--- config.mk ---
export PLATFORM = ihp-sg13g2
export DESIGN_NAME = hazard_stall_controller
export DESIGN_NICKNAME = d
export VERILOG_FILES = /design/src/rtl/hazard_stall_controller.sv
export SDC_FILE = /design/constraint.sdc
export NUM_CORES = 1
export LEC_CHECK = 0
export BUFFER_PORTS_ARGS = -buffer_cell sg13g2_buf_2
export CAP_MARGIN = 40
export CORE_UTILIZATION = 40
export CTS_CLUSTER_SIZE = 8
export DETAILED_ROUTE_END_ITERATION = 10
export GPL_ROUTABILITY_DRIVEN = 0
export PLACE_DENSITY = 0.73
export SETUP_SLACK_MARGIN = 0.1
export SLEW_MARGIN = 20
export SYNTH_ARGS = -nofsm -noshare
export SYNTH_HDL_FRONTEND = slang
export SYNTH_SLANG_ARGS = --single-unit
--- constraint.sdc ---
create_clock -name clk -period 2.41 [get_ports clk]
set_input_delay 0.241 -clock clk [delete_from_list [all_inputs] [get_ports clk]]
set_output_delay 0.241 -clock clk [all_outputs]
set_load 0.01 [all_outputs]
--- src/rtl/hazard_stall_controller.sv ---
// Hazard sequencer: load-use stall, MULT/DIV occupancy stall, taken-branch flush; perf counters.
// Latency: control outputs are combinational from ID/EX inputs; md_busy and counters are registered.
// Backpressure: a stall freezes PC and IF/ID (we=0) and injects an ID/EX bubble; branch flush overrides any stall.
module hazard_stall_controller #(
    parameter int REG_W  = 5,
    parameter int MD_LAT = 4,
    parameter int CNT_W  = 16
) (
    input  logic             clk,
    input  logic             rst_n,
    input  logic [REG_W-1:0] id_rs,
    input  logic [REG_W-1:0] id_rt,
    input  logic             id_uses_rt,
    input  logic             id_reads_hilo,
    input  logic             id_is_md,
    input  logic             ex_memread,
    input  logic [REG_W-1:0] ex_rd,
    input  logic             md_issue,
    input  logic             branch_taken,
    output logic             pc_we,
    output logic             ifid_we,
    output logic             ifid_flush,
    output logic             idex_bubble,
    output logic             md_busy,
    output logic [CNT_W-1:0] stall_cnt,
    output logic [CNT_W-1:0] flush_cnt
);

    localparam int MD_W = $clog2(MD_LAT + 1);
    localparam logic [MD_W-1:0] MD_LOAD = MD_W'(MD_LAT);

    logic [MD_W-1:0]  md_cnt_q,    md_cnt_d;
    logic [CNT_W-1:0] stall_cnt_q, stall_cnt_d;
    logic [CNT_W-1:0] flush_cnt_q, flush_cnt_d;

    logic load_use;
    logic md_haz;
    logic stall_active;

    always_comb begin
        load_use = ex_memread && (ex_rd != '0) &&
                   ((ex_rd == id_rs) || (id_uses_rt && (ex_rd == id_rt)));
        md_busy  = (md_cnt_q != '0);
        md_haz   = md_busy && (id_reads_hilo || id_is_md);
    end

    // Wrong-path instruction in ID makes any stall moot, so the branch wins.
    always_comb begin
        pc_we        = 1'b1;
        ifid_we      = 1'b1;
        ifid_flush   = 1'b0;
        idex_bubble  = 1'b0;
        stall_active = 1'b0;
        if (branch_taken) begin
            ifid_flush  = 1'b1;
            idex_bubble = 1'b1;
        end else if (load_use || md_haz) begin
            pc_we        = 1'b0;
            ifid_we      = 1'b0;
            idex_bubble  = 1'b1;
            stall_active = 1'b1;
        end
    end

    // The MULT/DIV in EX is never wrong-path, so issue loads even under a branch flush.
    always_comb begin
        md_cnt_d = md_cnt_q;
        if (md_issue) begin
            md_cnt_d = MD_LOAD;
        end else if (md_cnt_q != '0) begin
            md_cnt_d = md_cnt_q - MD_W'(1);
        end
    end

    always_comb begin
        stall_cnt_d = stall_cnt_q;
        flush_cnt_d = flush_cnt_q;
        if (stall_active && (stall_cnt_q != '1)) begin
            stall_cnt_d = stall_cnt_q + CNT_W'(1);
        end
        if (branch_taken && (flush_cnt_q != '1)) begin
            flush_cnt_d = flush_cnt_q + CNT_W'(1);
        end
    end

    always_ff @(posedge clk or negedge rst_n) begin
        if (!rst_n) begin
            md_cnt_q    <= '0;
            stall_cnt_q <= '0;
            flush_cnt_q <= '0;
        end else begin
            md_cnt_q    <= md_cnt_d;
            stall_cnt_q <= stall_cnt_d;
            flush_cnt_q <= flush_cnt_d;
        end
    end

    assign stall_cnt = stall_cnt_q;
    assign flush_cnt = flush_cnt_q;

endmodule

--- ihp-sg13g2_excerpts/config.mk ---
# From ihp-sg13g2/config.mk (excerpt)
# The design's config.mk overrides what is set with ?=.
export DONT_USE_CELLS += \
sg13g2_lgcp_1 \
sg13g2_sighold \
sg13g2_slgcp_1 \
sg13g2_dfrbp_2
export IO_PLACER_V ?= Metal2
export IO_PLACER_H ?= Metal3
export MIN_ROUTING_LAYER    ?= Metal2
export MAX_ROUTING_LAYER    ?= Metal5
--- ihp-sg13g2_excerpts/tech.lef ---
# From ihp-sg13g2/lef/sg13g2_tech.lef (excerpt)
LAYER Metal2
  TYPE ROUTING ;
  DIRECTION VERTICAL ;
  PITCH 0.48 ;
  WIDTH 0.20 ;
END Metal2
LAYER Metal3
  TYPE ROUTING ;
  DIRECTION HORIZONTAL ;
  PITCH 0.42 ;
  WIDTH 0.20 ;
END Metal3
LAYER Metal4
  TYPE ROUTING ;
  DIRECTION VERTICAL ;
  PITCH 0.48 ;
  WIDTH 0.20 ;
END Metal4
LAYER Metal5
  TYPE ROUTING ;
  DIRECTION HORIZONTAL ;
  PITCH 0.42 ;
  WIDTH 0.20 ;
END Metal5
# From ihp-sg13g2/lef/sg13g2_stdcell.lef (excerpt)
SITE CoreSite
  CLASS CORE ;
  SIZE 0.48 BY 3.78 ;
END CoreSite
--- ihp-sg13g2_excerpts/setRC.tcl ---
# From ihp-sg13g2/setRC.tcl (excerpt)
# kohm/um and pF/um, for estimates until the routed wires are extracted.
set_layer_rc -layer Metal2 -resistance 2.53519E-03 -capacitance 1.69121E-04
set_layer_rc -layer Metal3 -resistance 1.54329E-03 -capacitance 1.82832E-04
set_layer_rc -layer Metal4 -resistance 6.31424E-04 -capacitance 1.66454E-04
set_layer_rc -layer Metal5 -resistance 6.84051E-04 -capacitance 8.57431E-05
set_wire_rc -signal -resistance 2.07259E-03 -capacitance 1.73072E-04
set_wire_rc -clock -resistance 2.48603E-03 -capacitance 1.44812E-04
--- ihp-sg13g2_excerpts/cells.lib ---
/* An excerpt, not the whole library; the values are those that the flow read. It holds, for a
   selection of cell families, the type with the most total area after synthesis (run 1). Some cells
   of the worst setup path after layout (run 1) are included. Delay tables are given for some arcs
   of that path. Of an arc's conditions, only those that set its delay on the path are kept. Further
   tables are examples, with their first few index points only. Other cells, attributes and tables
   are omitted. */
/* ihp-sg13g2/lib/sg13g2_stdcell_typ_1p20V_25C.lib */
library (sg13g2_stdcell_typ_1p20V_25C) {
  delay_model : table_lookup;
  capacitive_load_unit (1,pf);
  leakage_power_unit : "1pW";
  time_unit : "1ns";
  voltage_unit : "1V";
  input_threshold_pct_fall : 50;
  input_threshold_pct_rise : 50;
  nom_temperature : 25;
  nom_voltage : 1.2;
  output_threshold_pct_fall : 50;
  output_threshold_pct_rise : 50;
  slew_lower_threshold_pct_fall : 20;
  slew_lower_threshold_pct_rise : 20;
  slew_upper_threshold_pct_fall : 80;
  slew_upper_threshold_pct_rise : 80;
  operating_conditions (sg13g2_stdcell_typ_1p20V_25C) {
    process : 1;
    temperature : 25;
    voltage : 1.2;
  }
  lu_table_template (TIMING_DELAY_7x7ds1) {
    variable_1 : input_net_transition;
    variable_2 : total_output_net_capacitance;
  }
  power_lut_template (passive_POWER_7x1ds1) {
    variable_1 : input_transition_time;
  }
  cell (sg13g2_a22oi_1) {
    area : 10.8486;
    pin (Y) {
      direction : "output";
      function : "!((A1*A2)+(B1*B2))";
      timing () {
        related_pin : "B1";
        timing_sense : negative_unate;
        timing_type : combinational;
        when : "(A1 * !A2)";
        cell_fall (TIMING_DELAY_7x7ds1) {
          index_1 ("0.0186, 0.0966, 0.174, 0.3294, 0.6408, 1.263, 2.5074");
          index_2 ("0.001, 0.0234, 0.039, 0.0648, 0.108, 0.18, 0.3");
          values ( \
            "0.0392895, 0.132523, 0.196442, 0.30198, 0.478713, 0.772767, 1.26256", \
            "0.0650739, 0.169775, 0.234439, 0.340291, 0.517098, 0.811561, 1.30114", \
            "0.0807496, 0.201356, 0.269038, 0.376183, 0.553323, 0.847641, 1.33809", \
            "0.101953, 0.253105, 0.329126, 0.443632, 0.624518, 0.919581, 1.40981", \
            "0.129183, 0.333669, 0.427206, 0.559187, 0.756708, 1.06264, 1.55541", \
            "0.164868, 0.452975, 0.575339, 0.742205, 0.976654, 1.3183, 1.8381", \
            "0.213162, 0.613124, 0.787726, 1.0131, 1.31454, 1.73101, 2.32556" \
          );
        }
      }
    }
    pin (A1) {
      direction : "input";
      capacitance : 0.00310361;
      rise_capacitance : 0.00308057;
      fall_capacitance : 0.00312665;
    }
    pin (A2) {
      direction : "input";
      capacitance : 0.00309569;
      rise_capacitance : 0.00314706;
      fall_capacitance : 0.00304433;
    }
    pin (B1) {
      direction : "input";
      capacitance : 0.00303787;
      rise_capacitance : 0.00317505;
      fall_capacitance : 0.0029007;
    }
    pin (B2) {
      direction : "input";
      capacitance : 0.00301539;
      rise_capacitance : 0.00307879;
      fall_capacitance : 0.002952;
    }
  }
  cell (sg13g2_buf_2) {
    area : 9.072;
    pin (X) {
      direction : "output";
      function : "A";
      timing () {
        related_pin : "A";
        timing_sense : positive_unate;
        timing_type : combinational;
        cell_fall (TIMING_DELAY_7x7ds1) {
          index_1 ("0.0186, 0.0966, 0.174, 0.3294, 0.6408, 1.263, 2.5074");
          index_2 ("0.001, 0.0468, 0.078, 0.1296, 0.216, 0.36, 0.6");
          values ( \
            "0.0610477, 0.122568, 0.157706, 0.215185, 0.311077, 0.470558, 0.736255", \
            "0.0973287, 0.160149, 0.195372, 0.252816, 0.348678, 0.508213, 0.773823", \
            "0.121182, 0.185907, 0.221283, 0.278717, 0.374545, 0.533945, 0.799671", \
            "0.154834, 0.224317, 0.259635, 0.317004, 0.4127, 0.572011, 0.837483", \
            "0.200369, 0.278554, 0.314848, 0.371552, 0.466412, 0.625818, 0.890958", \
            "0.25536, 0.348347, 0.386094, 0.442896, 0.537948, 0.696205, 0.961124", \
            "0.323575, 0.436744, 0.478766, 0.539276, 0.635419, 0.794093, 1.05872" \
          );
        }
      }
    }
    pin (A) {
      direction : "input";
      capacitance : 0.00261926;
      rise_capacitance : 0.002663;
      fall_capacitance : 0.00257552;
    }
  }
  cell (sg13g2_dfrbpq_1) {
    area : 48.9888;
    cell_leakage_power : 510.516;
    pin (Q) {
      direction : "output";
      function : "IQ";
    }
    pin (CLK) {
      direction : "input";
      capacitance : 0.00276968;
      rise_capacitance : 0.00296935;
      fall_capacitance : 0.00253673;
      internal_power () {
        rise_power (passive_POWER_7x1ds1) {
          index_1 ("0.0186, 0.0966");
          values ( \
            "0.0110468, 0.0106605" \
          );
        }
      }
    }
    pin (D) {
      direction : "input";
      capacitance : 0.00141962;
      rise_capacitance : 0.00140953;
      fall_capacitance : 0.00142972;
    }
    pin (RESET_B) {
      direction : "input";
      capacitance : 0.00508666;
      rise_capacitance : 0.00509659;
      fall_capacitance : 0.00507838;
    }
    ff (IQ,IQN) {
      clear : "RESET_B'";
      clocked_on : "CLK";
      next_state : "D";
    }
  }
  cell (sg13g2_nand3_1) {
    area : 9.072;
    cell_leakage_power : 87.1848;
    pin (Y) {
      direction : "output";
      function : "!(A*B*C)";
    }
    pin (A) {
      direction : "input";
      capacitance : 0.00287977;
      rise_capacitance : 0.00291574;
      fall_capacitance : 0.0028438;
    }
    pin (B) {
      direction : "input";
      capacitance : 0.00300949;
      rise_capacitance : 0.00311491;
      fall_capacitance : 0.00290407;
    }
    pin (C) {
      direction : "input";
      capacitance : 0.00297917;
      rise_capacitance : 0.00310025;
      fall_capacitance : 0.00285809;
    }
  }
  cell (sg13g2_nor2_1) {
    area : 7.2576;
    cell_leakage_power : 82.9235;
    pin (Y) {
      direction : "output";
      function : "!(A+B)";
    }
    pin (A) {
      direction : "input";
      capacitance : 0.00304068;
      rise_capacitance : 0.00301218;
      fall_capacitance : 0.00306918;
    }
    pin (B) {
      direction : "input";
      capacitance : 0.00291906;
      rise_capacitance : 0.00299277;
      fall_capacitance : 0.00284534;
    }
  }
  cell (sg13g2_o21ai_1) {
    area : 9.072;
    pin (Y) {
      direction : "output";
      function : "!((A1+A2)*B1)";
      timing () {
        related_pin : "A2";
        timing_sense : negative_unate;
        timing_type : combinational;
        cell_rise (TIMING_DELAY_7x7ds1) {
          index_1 ("0.0186, 0.0966, 0.174, 0.3294, 0.6408, 1.263, 2.5074");
          index_2 ("0.001, 0.0234, 0.039, 0.0648, 0.108, 0.18, 0.3");
          values ( \
            "0.0584838, 0.216364, 0.323736, 0.501108, 0.797254, 1.29094, 2.11355", \
            "0.0878974, 0.251992, 0.359716, 0.537206, 0.834034, 1.32767, 2.1505", \
            "0.108542, 0.286795, 0.394957, 0.572486, 0.869307, 1.3633, 2.186", \
            "0.138326, 0.351492, 0.466028, 0.646014, 0.942668, 1.43697, 2.25916", \
            "0.182284, 0.454787, 0.590403, 0.787454, 1.09313, 1.58775, 2.4096", \
            "0.246029, 0.602823, 0.773941, 1.01491, 1.36082, 1.8818, 2.7062", \
            "0.341258, 0.812032, 1.03885, 1.34698, 1.78162, 2.39048, 3.28783" \
          );
        }
      }
    }
    pin (A1) {
      direction : "input";
      capacitance : 0.00337155;
      rise_capacitance : 0.00346418;
      fall_capacitance : 0.00327892;
    }
    pin (A2) {
      direction : "input";
      capacitance : 0.0033406;
      rise_capacitance : 0.00352754;
      fall_capacitance : 0.00315366;
    }
    pin (B1) {
      direction : "input";
      capacitance : 0.00320963;
      rise_capacitance : 0.00329962;
      fall_capacitance : 0.00311964;
    }
  }
  cell (sg13g2_xnor2_1) {
    area : 14.5152;
    cell_leakage_power : 194.767;
    pin (Y) {
      direction : "output";
      function : "!(A^B)";
    }
    pin (A) {
      direction : "input";
      capacitance : 0.00562179;
      rise_capacitance : 0.00565498;
      fall_capacitance : 0.0055886;
    }
    pin (B) {
      direction : "input";
      capacitance : 0.00508831;
      rise_capacitance : 0.00510961;
      fall_capacitance : 0.00506701;
    }
  }
}
Cells and area after synthesis (run 1), for the excerpt's cell types
{"cell_type": "dfrbpq_1", "count": 35, "total_area_um2": 1714.6}
{"cell_type": "xnor2_1", "count": 22, "total_area_um2": 319.3}
{"cell_type": "nand3_1", "count": 15, "total_area_um2": 136.1}
{"cell_type": "nor2_1", "count": 10, "total_area_um2": 72.6}
{"cell_type": "o21ai_1", "count": 4, "total_area_um2": 36.3}
{"cell_type": "a22oi_1", "count": 1, "total_area_um2": 10.8}
{"cell_type": "types not in the excerpt (21)", "count": 76, "total_area_um2": 832.8}
{"cell_type": "all cells", "count": 163, "total_area_um2": 3122.5}

Slew, load and delay along the final worst setup path (run 1)
Extracted parasitics: loads include the wires, and delays are computed at the effective capacitance, not at the whole load.
{"block": "layout_path_start", "path_type": "input -> output", "port_arrival_ns": 0.2410}
{"cell_type": "buf_2", "pins": "A->X", "edge_in_out": "fall->fall", "input_wire_delay_ns": 0.0000, "input_transition_ns": 0.0001, "fanout": 3, "output_load_pF": 0.0183, "arc_delay_ns": 0.0754, "t_out_ns": 0.3164}
{"cell_type": "xor2_1", "pins": "A->X", "edge_in_out": "fall->fall", "input_wire_delay_ns": 0.0002, "input_transition_ns": 0.0393, "fanout": 1, "output_load_pF": 0.0056, "arc_delay_ns": 0.1081, "t_out_ns": 0.4247}
{"cell_type": "nor4_1", "pins": "A->Y", "edge_in_out": "fall->rise", "input_wire_delay_ns": 0.0000, "input_transition_ns": 0.0540, "fanout": 2, "output_load_pF": 0.0134, "arc_delay_ns": 0.2745, "t_out_ns": 0.6992}
{"cell_type": "a22oi_1", "pins": "B1->Y", "edge_in_out": "rise->fall", "input_wire_delay_ns": 0.0002, "input_transition_ns": 0.2732, "fanout": 1, "output_load_pF": 0.0051, "arc_delay_ns": 0.1197, "t_out_ns": 0.8192}
{"cell_type": "o21ai_1", "pins": "A2->Y", "edge_in_out": "fall->rise", "input_wire_delay_ns": 0.0000, "input_transition_ns": 0.0877, "fanout": 4, "output_load_pF": 0.0192, "arc_delay_ns": 0.2175, "t_out_ns": 1.0367}
{"cell_type": "nand2_1", "pins": "B->Y", "edge_in_out": "rise->fall", "input_wire_delay_ns": 0.0002, "input_transition_ns": 0.2195, "fanout": 2, "output_load_pF": 0.0091, "arc_delay_ns": 0.1270, "t_out_ns": 1.1640}
{"cell_type": "buf_2", "pins": "A->X", "edge_in_out": "fall->fall", "input_wire_delay_ns": 0.0000, "input_transition_ns": 0.0844, "fanout": 1, "output_load_pF": 0.0172, "arc_delay_ns": 0.1136, "t_out_ns": 1.2777}
{"block": "layout_capture", "t_arrival_ns": 1.2781, "t_required_ns": 2.1690, "slack_ns": 0.8909}

==> flow_metrics.py, run 1 <==
metrics = {
    "run_status": {
        "outcome": "finished, final reports clean",
    },
    "global_route": {
        "first_global_vias": 1415,
        "antenna_found_initial": 0,
        "groute.usage.overall_pct": 5.62,
        "gr-total-overflow": 0,
        "grt_start_max_net_pins": 9,
        "grt_first_pass_wirelength_um": 9340,
    },
    "setup_path": {
        "cp-end-kind": "output pin",
        "critical_path.cell_chain": "buf_2, xor2_1, nor4_1, a22oi_1, o21ai_1, nand2_1, buf_2",
        "setup.worst_path.class": "primary input to output pin",
        "cp_slowest_cell": "nor4_1",
        "largest_fanout_on_the_critical_path": 4,
        "critical_path.reg2reg.endpoint": "stall_cnt[3]$_DFFE_PN0P_",
        "critical_path.startpoint": "ex_rd[2]",
        "ff2ff_path_depth": 7,
        "rr_startpoint": "stall_cnt[0]$_DFFE_PN0P_",
        "r2r_setup_slack_ns": 0.94,
        "setup.worst_path.end": "ifid_we",
        "critical-path-top-cell-by-count": "buf_2",
        "timing.critical_path.depth": 7,
        "critical-path-max-stage-delay_ns": 0.27,
        "cp_top_family": "simple AND/OR/NAND/NOR gates",
        "cp.arrival_ns": 1.28,
        "cp_data_required_time_ns": 2.17,
        "crit_buf_inv": 2,
        "cp-start-kind": "primary input",
    },
    "yosys": {
        "dominant_synthesized_flop_cell": "dfrbpq_1",
        "yosys_top_cell_by_area": "dfrbpq_1",
        "seq_area_frac_synth_pct": 54.9,
        "syn-num-nets": 186,
        "ys_warn_count": 1,
        "postSynthRegisterBits": 35,
        "synth.lib_cells_used.distinct": 27,
        "yosys.cell_count.top_type": "dfrbpq_1",
        "syn_avg_cell_area_um2": 19.2,
        "yosys.area.top_type_share_pct": 54.9,
        "netlist_area_um2": 3120,
        "synth.area.top_cells": "dfrbpq_1 (55%), xnor2_1 (10%), xor2_1 (6.5%)",
        "synthCells": 163,
        "leading_cell_types_by_count_after_synthesis": "dfrbpq_1 (35), xnor2_1 (22), nand3_1 (15), xor2_1 (14), nand2_1 (12)",
    },
    "run": {
        "cap_viol_max_count": 0,
    },
    "floorplanning": {
        "rows": 23,
        "core_area_um2": 7640,
        "start_util_pct": 40.9,
        "floorplan.die_area_um2": 15200,
        "tap_cells": 0,
        "die_width_um": 123,
        "die_height_um": 123,
        "ios": 60,
    },
    "cts": {
        "cts_hold_buffers": 0,
        "cts_inserted_buffers": 9,
        "clk_path_buf_depth": 2,
        "cts-resized-gates": 0,
        "htreeDepth": 3,
        "clk_latency_ns": 0.22,
        "clock_tree.root_cell": "buf_4",
        "number_of_sinks_on_the_clock_net": 35,
        "clock_tree_from_tritoncts": "done",
        "clk_transition_reported_paths_ns": 0.04,
        "post-cts-setup-buffer-count": 0,
    },
    "routing": {
        "via_per_inst": 5.64,
        "via_count": 1343,
        "detail_route.iter0.violations": 75,
        "detail_route.first_pass.iterations": 4,
        "postRouteWirelength_um": 5830,
        "route.detailed.wl_per_inst_um": 24.5,
        "final_antenna_net_count": 0,
        "post-route-drc-count": 0,
    },
    "layout": {
        "post_route_cells_drive_above_1_share_pct": 29.4,
        "syn_to_final_growth_pct": 22.1,
        "final_net_count": 258,
        "num_antenna_cells": 0,
    },
    "timing": {
        "actual_slew_at_the_worst_max_slew_pin_ns": 0.273,
        "timing.final.setup_violations": 0,
        "max_clock_freq_mhz": 658,
        "finalCritPeriodShare_pct": 63.0,
        "final.setup.tns_ns": 0,
        "relSlewSlack_pct": 89.1,
        "slew_limit_fails": 0,
        "endpoints_failing_hold": 0,
        "finalClockSkew_ns": 0.00419,
        "timing.final.crit_period_ns": 1.52,
        "post-route-worst-setup-slack_ns": 0.891,
        "drv_fanout": 0,
        "rsz0062_at_grt": "false",
        "final.hold.worst_slack_ns": 0.147,
    },
    "pwr": {
        "power.ir.vdd_worst_mv": 3.65,
        "powerDensity_nw_per_um2": 404,
        "leakage_nw": 260,
    },
    "placement": {
        "place_hpwl_um": 4720,
        "io_buffers": 59,
        "preCtsSetupSlack_ns": 0.795,
    },
    "hold_path": {
        "hold_path_class": "primary input to register",
    },
}
## layer usage
| metal | GRT usage [%] | vias to the layer above | wire, µm |
|---|---|---|---|
| Metal4 | 0 | 0 | 31 |
| Metal1 | - | 739 | - |
| Metal2 | 15.3 | 592 | 3270 |
| Metal5 | 0 | - | 0 |
| Metal3 | 8.13 | 12 | 2530 |
## worst register-to-register path: cells and delay by family, from the launching register on
| kind | cells | stage delay (ns) |
|---|---|---|
| compound gates | 1 | 0.13 |
| simple gates | 4 | 0.73 |
| flops | 1 | 0.25 |
| xor+xnor | 1 | 0.09 |
| buf+inv | 1 | 0.16 |
## worst min-delay path by stage
stage,from,to,slack (ns),cells after the start
finish,md_issue,md_cnt_q[1]$_DFFE_PN0P_,0.15,2
global route,md_issue,md_cnt_q[1]$_DFFE_PN0P_,0.12,2
CTS,md_issue,md_cnt_q[1]$_DFFE_PN0P_,0.14,2
detailed placement,flush_cnt[8]$_DFFE_PN0P_,flush_cnt[8]$_DFFE_PN0P_,0.29,1
global placement,flush_cnt[8]$_DFFE_PN0P_,flush_cnt[8]$_DFFE_PN0P_,0.28,1
floorplan,md_cnt_q[0]$_DFFE_PN0P_,md_cnt_q[0]$_DFFE_PN0P_,0.28,1
## layout by cell type (no fill, tap or decap), drive strengths merged, types with 8 or more instances in the layout
master	count
nor2	11
buf	73
inv	10
nand2	12
nand4	8
xor2	14
nand3	15
dfrbpq	35
xnor2	22
## kinds of logic after synthesis
| kind of cell | count (synthesis) | synth area share, % |
|---|---|---|
| AO/OA/AOI/OAI | 11 | 3.72 |
| AND/OR/NAND/NOR | 71 | 21.4 |
| multiplexers | 2 | 1.16 |
| flip-flops | 35 | 54.9 |
| XOR/XNOR | 36 | 16.7 |
| buffers and inverters | 8 | 2.09 |
## stage by stage
stage	cells	util (%)	instance area, µm²	total power [mW]
2_1_floorplan	163	-	3120	1.14
3_5_place_dp	224	47.9	3660	1.28
4_1_cts	238	49.9	3810	1.56
6_report	238	49.9	3810	1.54
5_1_grt	238	49.9	3810	1.62
3_3_place_gp	224	47.9	3660	1.27
## final cells by class
| cell class | instances | area (µm²) |
|---|---|---|
| clock buffer | 9 | 131 |
| clock inverter | 5 | 27.2 |
| fill | 432 | 3820 |
| inverter | 5 | 27.2 |
| multi-input combinational | 120 | 1340 |
| sequential | 35 | 1710 |
| timing repair buffer | 64 | 572 |
## sequential cells by signal, indices dropped and copies added, names as in the netlist
register,flops
md_cnt_q,3
stall_cnt,16
flush_cnt,16
## power breakdown
group	internal [mW]	switching, mW
Clock	0.143	0.134
Sequential	0.938	0.0843
Combinational	0.129	0.112
Total	1.21	0.330
Note: power is estimated with default switching activity, not from simulation.
==> inputs of run 2 (changes only) <==
==> constraint.sdc (replaced) <==
create_clock -name clk -period 1.4 [get_ports clk]
set_input_delay 0.14 -clock clk [delete_from_list [all_inputs] [get_ports clk]]
set_output_delay 0.14 -clock clk [all_outputs]
set_load 0.01 [all_outputs]
==> flow_metrics.py, run 2 (synthesis gave the netlist of run 1 again) <==
metrics = {
    "run_status": {
        "outcome": "finished, final reports clean",
    },
    "setup_path": {
        "cp_top_family": "simple AND/OR/NAND/NOR gates",
        "cp-end-kind": "register",
        "ff2ff_path_depth": 7,
        "critical_path.reg2reg.endpoint": "flush_cnt[8]$_DFFE_PN0P_",
        "cp-start-kind": "register",
        "critical-path-max-stage-delay_ns": 0.25,
        "critical_path.cell_chain": "nand4_1, or4_1, o21ai_1, buf_2, nor2_2, nand3_1, xnor2_1",
        "r2r_setup_slack_ns": 0.14,
        "cp_slowest_cell": "dfrbpq_1",
        "cp.arrival_ns": 1.36,
        "crit_buf_inv": 1,
        "setup.worst_path.class": "register to register",
        "cp_data_required_time_ns": 1.50,
        "largest_fanout_on_the_critical_path": 6,
        "rr_startpoint": "flush_cnt[9]$_DFFE_PN0P_",
        "critical_path.startpoint": "flush_cnt[9]$_DFFE_PN0P_",
    },
    "layout": {
        "final_cell_mix": "buf_2 (63), buf_1 (30), dfrbpq_1 (26)",
        "fillCellCount": 433,
        "final_common_cell": "buf_2",
        "num_antenna_cells": 0,
        "postLayoutCellArea_um2": 4100,
        "final_net_count": 288,
        "syn_to_final_growth_pct": 31.2,
        "post_route_cells_drive_above_1_share_pct": 33.2,
    },
    "timing": {
        "slew_limit_fails": 0,
        "final.setup.tns_ns": 0,
        "relSlewSlack_pct": 91.4,
        "timing.final.crit_period_ns": 1.26,
        "rsz0062_at_grt": "true",
        "post-route-worst-setup-slack_ns": 0.136,
        "timing.final.setup_violations": 0,
        "max_clock_freq_mhz": 791,
        "finalCritPeriodShare_pct": 90.3,
        "actual_slew_at_the_worst_max_slew_pin_ns": 0.216,
        "endpoints_failing_hold": 0,
        "drv_fanout": 0,
        "finalClockSkew_ns": 0.00614,
    },
    "global_route": {
        "groute.usage.overall_pct": 5.53,
        "antenna_found_initial": 0,
        "grt_start_max_net_pins": 9,
        "gr-total-overflow": 0,
        "grt_first_pass_wirelength_um": 9250,
        "first_global_vias": 1468,
    },
    "hold_path": {
        "worst_hold_path.endpoint": "md_cnt_q[1]$_DFFE_PN0P_",
        "hold_path_depth": 2,
        "worstHoldStart": "md_issue",
        "hold_path_class": "primary input to register",
    },
    "routing": {
        "detail_route.iter0.violations": 103,
        "postRouteWirelength_um": 6130,
        "length_of_routed_metal4_wiring_um": 44,
        "routedLengthmetal2_um": 3490,
        "final_antenna_net_count": 0,
        "post-route-drc-count": 0,
        "detail_route.first_pass.iterations": 4,
        "via_per_inst": 5.49,
        "route.detailed.wl_per_inst_um": 22.9,
        "via_count": 1470,
        "length_of_routed_metal3_wiring_um": 2600,
    },
    "floorplanning": {
        "tap_cells": 0,
        "rows": 23,
        "die_height_um": 123,
        "floorplan.die_area_um2": 15200,
        "die_width_um": 123,
        "core_area_um2": 7640,
        "start_util_pct": 40.9,
        "ios": 60,
    },
    "placement": {
        "post_dp_cell_area_um2": 3760,
        "preCtsSetupSlack_ns": 0.0826,
        "place_hpwl_um": 4610,
        "io_buffers": 59,
    },
    "pwr": {
        "leakage_nw": 242,
        "power.ir.vdd_worst_mv": 3.18,
        "powerDensity_nw_per_um2": 666,
    },
    "cts": {
        "cts_inserted_buffers": 9,
        "clock_tree_from_tritoncts": "done",
        "number_of_sinks_on_the_clock_net": 35,
        "clock_tree.root_cell": "buf_4",
        "htreeDepth": 3,
        "clk_latency_ns": 0.23,
        "clk_path_buf_depth": 2,
        "clk_transition_reported_paths_ns": 0.04,
    },
    "run": {
        "cap_viol_max_count": 0,
    },
}
[run 2: stage by stage]
step,hold WS (ns),instances,util (%),power [mW]
4_1_cts,0.0360,252,51.4,2.71
2_1_floorplan,0.193,163,-,1.96
6_report,0.0425,268,53.6,2.73
3_3_place_gp,0.273,238,49.2,2.22
3_5_place_dp,0.275,238,49.2,2.23
5_1_grt,0.0313,268,53.6,2.86
[run 2: final cells by class]
| type | count | area [µm²] | area share [%] |
|---|---|---|---|
| Sequential cell | 35 | 1730 | 42.2 |
| Inverter | 5 | 29.0 | 0.709 |
| Timing Repair Buffer | 94 | 804 | 19.6 |
| Clock inverter | 5 | 27.2 | 0.664 |
| Multi-Input combinational cell | 120 | 1380 | 33.6 |
| Clock buffer | 9 | 131 | 3.19 |
[run 2: timing repair]
action                                 CTS  global route
setup buffers                            0            16
setup endpoints to repair                9            25
gates cloned                             0             0
endpoints found under the hold margin    0             0
pin swaps                                0            14
hold buffers                             0             0
gates resized for setup                  1            15
[run 2: routing by layer]
metal   up-vias  share of wire (%)  track usage (%)
Metal5        -                  0                0
Metal4        0               0.72                0
Metal3       14                 42             8.45
Metal2      654                 57             14.5
Metal1      802                  -                -
[run 2: worst max-delay path by stage]
stage | endpoint | slack, ns | depth (start not counted)
CTS | flush_cnt[8]$_DFFE_PN0P_ | 0.10 | 6
global route | stall_cnt[3]$_DFFE_PN0P_ | 0.06 | 7
detailed placement | stall_cnt[6]$_DFFE_PN0P_ | 0.08 | 7
global placement | stall_cnt[5]$_DFFE_PN0P_ | 0.1 | 7
finish | flush_cnt[8]$_DFFE_PN0P_ | 0.14 | 7
floorplan | flush_cnt[12]$_DFFE_PN0P_ | 0.22 | 6
[run 2: power breakdown]
part           internal, mW  switching, mW
registers              1.63         0.0965
logic                 0.267          0.255
clock network         0.246          0.237
total                  2.14          0.588
==> inputs of run 3 (changes only) <==
--- a/config.mk
+++ b/config.mk
@@ -11,9 +11,9 @@
 export CTS_CLUSTER_SIZE = 8
 export DETAILED_ROUTE_END_ITERATION = 10
 export GPL_ROUTABILITY_DRIVEN = 0
+export HOLD_SLACK_MARGIN = 0.15
 export PLACE_DENSITY = 0.73
 export SETUP_SLACK_MARGIN = 0.1
-export SLEW_MARGIN = 20
 export SYNTH_ARGS = -nofsm -noshare
 export SYNTH_HDL_FRONTEND = slang
 export SYNTH_SLANG_ARGS = --single-unit
==> flow_metrics.py, run 3 (synthesis gave the netlist of run 1 again) <==
metrics = {
    "setup_path": {
        "cp_data_required_time_ns": 1.50,
        "ff2ff_path_depth": 7,
        "rr_startpoint": "flush_cnt[9]$_DFFE_PN0P_",
        "cp.arrival_ns": 1.36,
        "cp-start-kind": "register",
        "critical_path.startpoint": "flush_cnt[9]$_DFFE_PN0P_",
        "largest_fanout_on_the_critical_path": 6,
        "setup.worst_path.class": "register to register",
        "cp-end-kind": "register",
    },
    "layout": {
        "post_route_cells_drive_above_1_share_pct": 32.8,
        "finish.utilization_pct": 54.3,
        "final_net_count": 291,
        "syn_to_final_growth_pct": 32.8,
        "final_cell_mix": "buf_2 (63), buf_1 (30), dfrbpq_1 (26)",
        "finalNonFillerCells": 271,
        "final_common_cell": "buf_2",
        "fillCellCount": 426,
        "postLayoutCellArea_um2": 4150,
        "num_antenna_cells": 0,
    },
    "pwr": {
        "power.net_switching_uw": 590,
        "cell_internal_pwr_mw": 2.14,
        "power.ir.vdd_worst_mv": 3.48,
        "pwr-share-seq_pct": 63.0,
        "powerDensity_nw_per_um2": 659,
        "leakage_nw": 241,
        "comb_power_share_pct": 19.4,
        "netSwitchingFraction_pct": 21.6,
        "p_clk_share_pct": 17.6,
        "design_power_total_mw": 2.73,
    },
    "timing": {
        "drv_fanout": 0,
        "relSlewSlack_pct": 91.4,
        "finalClockSkew_ns": 0.00589,
        "actual_slew_at_the_worst_max_slew_pin_ns": 0.216,
        "post-route-worst-setup-slack_ns": 0.136,
        "timing.final.setup_violations": 0,
        "endpoints_failing_hold": 0,
        "max_clock_freq_mhz": 791,
        "rsz0062_at_grt": "true",
        "final.setup.tns_ns": 0,
        "slew_limit_fails": 0,
        "timing.final.crit_period_ns": 1.26,
        "finalCritPeriodShare_pct": 90.3,
        "final.hold.worst_slack_ns": 0.273,
    },
    "cts": {
        "clk_path_buf_depth": 2,
        "cts_inserted_buffers": 9,
        "clk_transition_reported_paths_ns": 0.04,
        "clock_tree_from_tritoncts": "done",
        "clk_latency_ns": 0.23,
        "number_of_sinks_on_the_clock_net": 35,
        "htreeDepth": 3,
        "clock_tree.root_cell": "buf_4",
    },
    "global_route": {
        "grt_start_max_net_pins": 9,
        "antenna_found_initial": 0,
        "first_global_vias": 1470,
        "grt_first_pass_wirelength_um": 9260,
        "gr-total-overflow": 0,
        "groute.usage.overall_pct": 5.54,
    },
    "floorplanning": {
        "rows": 23,
        "floorplan.die_area_um2": 15200,
        "die_width_um": 123,
        "start_util_pct": 40.9,
        "die_height_um": 123,
        "tap_cells": 0,
        "ios": 60,
        "core_area_um2": 7640,
    },
    "run_status": {
        "outcome": "finished, final reports clean",
    },
    "routing": {
        "detail_route.first_pass.iterations": 4,
        "via_per_inst": 5.50,
        "post-route-drc-count": 0,
        "route.detailed.wl_per_inst_um": 22.7,
        "final_antenna_net_count": 0,
        "via_count": 1491,
        "postRouteWirelength_um": 6150,
        "detail_route.iter0.violations": 91,
    },
    "run": {
        "cap_viol_max_count": 0,
    },
    "placement": {
        "post_dp_cell_area_um2": 3760,
        "preCtsSetupSlack_ns": 0.0826,
        "placed_cells_incl_taps": 238,
        "io_buffers": 59,
        "place_hpwl_um": 4610,
    },
    "hold_path": {
        "worstHoldStart": "md_cnt_q[0]$_DFFE_PN0P_",
        "hold_path_depth": 1,
        "hold_path_class": "register to register",
    },
}
==> run 3: final cells by class <==
cell class	count	area, µm²	share of cell area (%)
clock buffer	9	131	3.15
clock inverter	5	27.2	0.656
inverter	5	29.0	0.700
multi-input combinational	120	1380	33.2
sequential	35	1730	41.8
timing repair buffer	97	853	20.6
==> run 3: metal layers <==
layer	up-vias	GRT usage (%)	routed length (µm)
Metal3	23	8.45	2600
Metal5	-	0	0
Metal4	0	0	104
Metal1	808	-	-
Metal2	660	14.5	3450
==> run 3: what timing repair did <==
item | CTS | global route
resized for setup | 1 | 15
endpoints found under the hold margin | 4 | 3
hold buffers | 2 | 1
endpoints found under the setup margin | 9 | 25
pin swaps | 0 | 14
setup buffers | 0 | 16
==> run 3: power by group through the flow <==
stage          logic (mW)  clock network (mW)  registers, mW
2_1_floorplan       0.175                   0           1.78
3_3_place_gp        0.495                   0           1.72
3_5_place_dp        0.499                   0           1.73
4_1_cts             0.507               0.497           1.71
5_1_grt             0.586               0.536           1.74
6_report            0.529               0.482           1.72
==> run 3: final timing paths <==
check,slack (ns),end
max,0.14,flush_cnt[8]$_DFFE_PN0P_
min,0.27,md_cnt_q[0]$_DFFE_PN0P_
max reg2reg,0.14,flush_cnt[8]$_DFFE_PN0P_
min reg2reg,0.27,md_cnt_q[0]$_DFFE_PN0P_
max in group asynchronous,0.58,flush_cnt[0]$_DFFE_PN0P_
min in group asynchronous,0.53,md_cnt_q[0]$_DFFE_PN0P_
==> run 3: critical path, stage by stage (launching register included) <==
cell      delay [ns]
dfrbpq_1        0.25
nand4_1         0.22
or4_1           0.25
o21ai_1         0.11
buf_2           0.12
nor2_2          0.06
nand3_1         0.06
xnor2_1         0.08
